## src/rtl/sys_result_drain.sv

```systemverilog
// sys_result_drain: captures an array result frame on done_in and streams it
// as header, big-endian result bytes and a mod-256 checksum over a valid/ready byte port.
module sys_result_drain #(
    parameter int          OUT_WIDTH   = 16,
    parameter int          NUM_RESULTS = 16,
    parameter logic [7:0]  HEADER      = 8'hA5
) (
    input  logic                             clk,
    input  logic                             reset,
    input  logic                             done_in,
    input  logic [NUM_RESULTS*OUT_WIDTH-1:0] c_flat,
    output logic [7:0]                       tx_data,
    output logic                             tx_valid,
    input  logic                             tx_ready,
    output logic                             busy,
    output logic                             frame_done,
    output logic                             overrun
);
    localparam int NB = NUM_RESULTS * OUT_WIDTH / 8;
    localparam int IW = $clog2(NB);
    localparam logic [IW-1:0] LAST = IW'(NB - 1);

    typedef enum logic [1:0] {ST_IDLE, ST_HDR, ST_DATA, ST_CSUM} state_t;

    state_t                           state_q, state_d;
    logic [NUM_RESULTS*OUT_WIDTH-1:0] buf_q, buf_d;
    logic [IW-1:0]                    idx_q, idx_d;
    logic [7:0]                       csum_q, csum_d;
    logic                             fd_q, fd_d;
    logic                             ov_q, ov_d;
    logic [7:0]                       data_byte;
    logic                             xfer, csum_xfer;

    // Even index is the high byte of a word, so the bit offset is 8*(idx^1).
    assign data_byte  = buf_q[{idx_q ^ IW'(1), 3'b000} +: 8];
    assign tx_valid   = state_q != ST_IDLE;
    assign busy       = state_q != ST_IDLE;
    assign xfer       = tx_valid && tx_ready;
    assign csum_xfer  = state_q == ST_CSUM && xfer;
    assign tx_data    = state_q == ST_HDR  ? HEADER :
                        state_q == ST_DATA ? data_byte :
                        state_q == ST_CSUM ? csum_q : 8'h00;
    assign frame_done = fd_q;
    assign overrun    = ov_q;

    always_comb begin
        state_d = state_q;
        buf_d   = buf_q;
        idx_d   = idx_q;
        csum_d  = csum_q;
        fd_d    = 1'b0;
        ov_d    = ov_q;
        case (state_q)
            ST_IDLE: if (done_in) begin
                buf_d   = c_flat;
                state_d = ST_HDR;
            end
            ST_HDR: if (xfer) state_d = ST_DATA;
            ST_DATA: if (xfer) begin
                csum_d  = csum_q + data_byte;
                idx_d   = idx_q == LAST ? '0 : idx_q + IW'(1);
                state_d = idx_q == LAST ? ST_CSUM : ST_DATA;
            end
            ST_CSUM: if (xfer) begin
                fd_d    = 1'b1;
                csum_d  = 8'h00;
                state_d = done_in ? ST_HDR : ST_IDLE;
                buf_d   = done_in ? c_flat : buf_q;
            end
            default: state_d = ST_IDLE;
        endcase
        // A strobe landing exactly on the checksum transfer is a back-to-back capture, not a drop.
        if (done_in && state_q != ST_IDLE && !csum_xfer)
            ov_d = 1'b1;
    end

    always_ff @(posedge clk) begin
        if (reset) begin
            state_q <= ST_IDLE;
            idx_q   <= '0;
            csum_q  <= 8'h00;
            fd_q    <= 1'b0;
            ov_q    <= 1'b0;
        end else begin
            state_q <= state_d;
            idx_q   <= idx_d;
            csum_q  <= csum_d;
            fd_q    <= fd_d;
            ov_q    <= ov_d;
        end
    end

    always_ff @(posedge clk) buf_q <= buf_d;
endmodule

```

## config.mk

```make
export PLATFORM = ihp-sg13g2
export DESIGN_NAME = sys_result_drain
export DESIGN_NICKNAME = d
export VERILOG_FILES = /design/src/rtl/sys_result_drain.sv
export SDC_FILE = /design/constraint.sdc
export NUM_CORES = 1
export LEC_CHECK = 0
export BUFFER_PORTS_ARGS = -buffer_cell sg13g2_buf_1
export CAP_MARGIN = 20
export CORE_MARGIN = 22
export CORE_UTILIZATION = 50
export CTS_CLUSTER_DIAMETER = 40
export DETAILED_ROUTE_END_ITERATION = 8
export PLACE_DENSITY = 0.75
export REMOVE_ABC_BUFFERS = 1
export SLEW_MARGIN = 0
export SYNTH_ARGS = -nofsm -noshare
export SYNTH_HDL_FRONTEND = slang
export SYNTH_SLANG_ARGS = --single-unit
```

## constraint.sdc

```tcl
create_clock -name clk -period 3.9 [get_ports clk]
set_input_delay 0.195 -clock clk [delete_from_list [all_inputs] [get_ports clk]]
set_output_delay 0.195 -clock clk [all_outputs]
set_load 0.005 [all_outputs]
```

==> metrics.yaml <==
placed_design:
  place.gp.congestion: 0.583
  io_buffers: 271
  dp_hpwl_um: 38300
  pre_cts_slack_ns: 1.00
  dp_cells: 1431
worst_setup_path:
  cp.arrival_ns: 3.18
  setup.worst_path.start_class: "flip-flop"
  crit_type: "reg -> reg"
  r2r_setup_slack_ns: 0.99
  worstPathRequired_ns: 4.17
  end_kind: "flip-flop"
  crit_fanout: 8
cells_and_area:
  fill_cells: 1622
  layout_commonest_cell: "buf_1"
  stdcell_count: 1778
  num_antenna_cells: 0
  final_cell_mix: "349 x buf_1, 277 x mux2_1, 273 x dfrbpq_1, 273 x tiehi, 228 x dlygate4sd3_1"
  syn2layout_area_growth_pct: 50.5
  final_nets: 1995
  drive_gt1_share_pct: 6.75
cts:
  ctsRootBufferMaster: "buf_8"
  cts.htree.levels: 4
  cts.sinks: 273
  postCtsHoldBufs: 223
  post_cts_resize_count: 0
  clk_pin_slew_ns: 0.02
  worstSkewPairLatency_ns: 0.39
  numCtsBuffers: 74
  cts_tree: "done"
  clockBufferDepth: 3
  cts_setup_buffers: 0
drt:
  drt_iter0_drc: 537
  routed_wl_um: 55800
  drt_first_pass_iters: 4
  routed-via-count: 9724
  antenna_left: 0
  routedWlPerCell_um: 31.4
  via_per_inst: 5.47
  drc: 0
synth:
  syn-cell-area_um2: 23400
  ys_warn_count: 1
  synth_seq_cells: 273
  avgSynthCellArea_um2: 26.7
  synth_cell_types: 34
  syn_inst: 877
  ys_seq_area_share_pct: 57.1
  synth_top_flop_cell: "dfrbpq_1"
sta:
  drv_fanout: 1
  fin_crit_sh_pct: 74.6
  rsz0062_at_grt: "no"
  post-route-min-period_ns: 2.91
  hold_violations: 0
  worst_slew_pin_slew_ns: 0.430
  setup_viol: 0
  fmax_ghz: 0.344
  fin_hold_ws_ns: 0.0250
  fin_worst_skew_ns: 0.0103
  worst_slack_ns: 0.990
  slew_headroom_pct: 82.9
  finalMaxSlewViolations: 0
global_route:
  track_usage_pct: 10.8
  grt_pass1_vias: 10800
  overflow: 0
  grt_pass1_wl_um: 83300
  grt_max_degree: 17
  antenna_found_initial: 0
die:
  die_y_um: 261
  die_x_um: 261
  die-area_um2: 67900
  start_util_pct: 50.4
  ios: 272
  num_tap_cells: 0
  core_um2: 46500
  fp-row-count: 57
power:
  p_total_mw: 10.2
  power_density_nw_per_um2: 289
  vdd_drop_max_mv: 4.68
  p_leak_nw: 1090
worst_hold_path:
  min_path_type: "in -> reg"
status:
  violations: "fanout limit"
  status: "finished, violations left"
job:
  maxCapViolations: 0
-- through the flow --
stage          instance area, µm²  setup TNS (ns)  util [%]
6_report                    35300               0      75.8
5_1_grt                     35300               0      75.8
4_1_cts                     35200               0      75.6
3_5_place_dp                27300               0      58.6
3_3_place_gp                27300               0      58.6
2_1_floorplan               24700        -1751.01         -
-- final cells by class --
cell class | instances | area [µm²] | share of cell area, %
tie | 273 | 1980 | 5.62
clock buffer | 99 | 4120 | 11.7
inverter | 14 | 79.8 | 0.226
multi-input combinational | 520 | 9300 | 26.4
clock inverter | 20 | 151 | 0.427
sequential | 273 | 13400 | 37.9
timing repair buffer | 579 | 6270 | 17.8
-- flip-flops by register name, indices dropped and copies added, names as in the netlist --
name	cells
state_q	2
buf_q	256
idx_q	5
overrun	1
frame_done	1
csum_q	8
-- cell families (layout without fill, tap and decap cells) --
kind of cell	count (synthesis)	count (layout)	share of synthesized area, %
AO/OA/AOI/OAI	43	43	1.93
XOR/XNOR	12	12	0.743
buffers and inverters	83	712	3.21
flip-flops	273	273	57.1
multiplexers	347	347	32.7
other	1	273	0.0310
AND/OR/NAND/NOR	118	118	4.28
-- worst paths after layout --
kind | cells past startpoint | start | endpoint
max | 13 | idx_q[1] | csum_q[6]
min | 2 | c_flat[8] | buf_q[8]
min reg2reg | 1 | buf_q[137] | buf_q[137]
max reg2reg | 13 | idx_q[1] | csum_q[6]
-- synthesized netlist by cell type (2+ instances only) --
library cell,number,share of area [%]
a21o_1,3,0.16
inv_2,2,0.062
nor3_1,14,0.54
xnor2_1,10,0.62
inv_1,12,0.28
and2_1,8,0.31
xor2_1,2,0.12
buf_1,47,1.5
nor4_1,6,0.28
nor2b_1,2,0.077
buf_4,7,0.43
nand2_1,24,0.74
nand3_1,10,0.39
a21oi_1,14,0.54
and4_1,2,0.12
nand4_1,2,0.093
mux2_1,277,21
nand2b_1,9,0.35
buf_2,10,0.39
a221oi_1,6,0.37
dfrbpq_1,273,57
mux4_1,69,11
buf_8,4,0.40
o21ai_1,10,0.39
a22oi_1,10,0.46
nor2_1,36,1.1
-- routing by layer --
layer	GRT usage [%]	wire (µm)	vias up
Metal3	16.1	23300	224
Metal2	28.1	30700	4471
Metal5	0	6	-
Metal4	0.504	1740	2
Metal1	-	-	5027
-- power by group --
group | total (mW) | internal (mW) | switching, mW
Combinational | 0.998 | 0.649 | 0.348
Sequential | 4.59 | 4.39 | 0.201
Clock | 4.60 | 3.39 | 1.22
-- critical path: stages (launching register included) --
cell and delay (ns):
dfrbpq_1 0.33, buf_1 0.29, buf_1 0.36, mux4_1 0.31, nor3_1 0.10, or4_1 0.14, nor3_1 0.07, a221oi_1 0.32
a22oi_1 0.16, and3_2 0.14, a221oi_1 0.24, xnor2_1 0.13, nor3_1 0.11, nand2b_1 0.08
No activity file was read; power rests on OpenSTA's default activity.
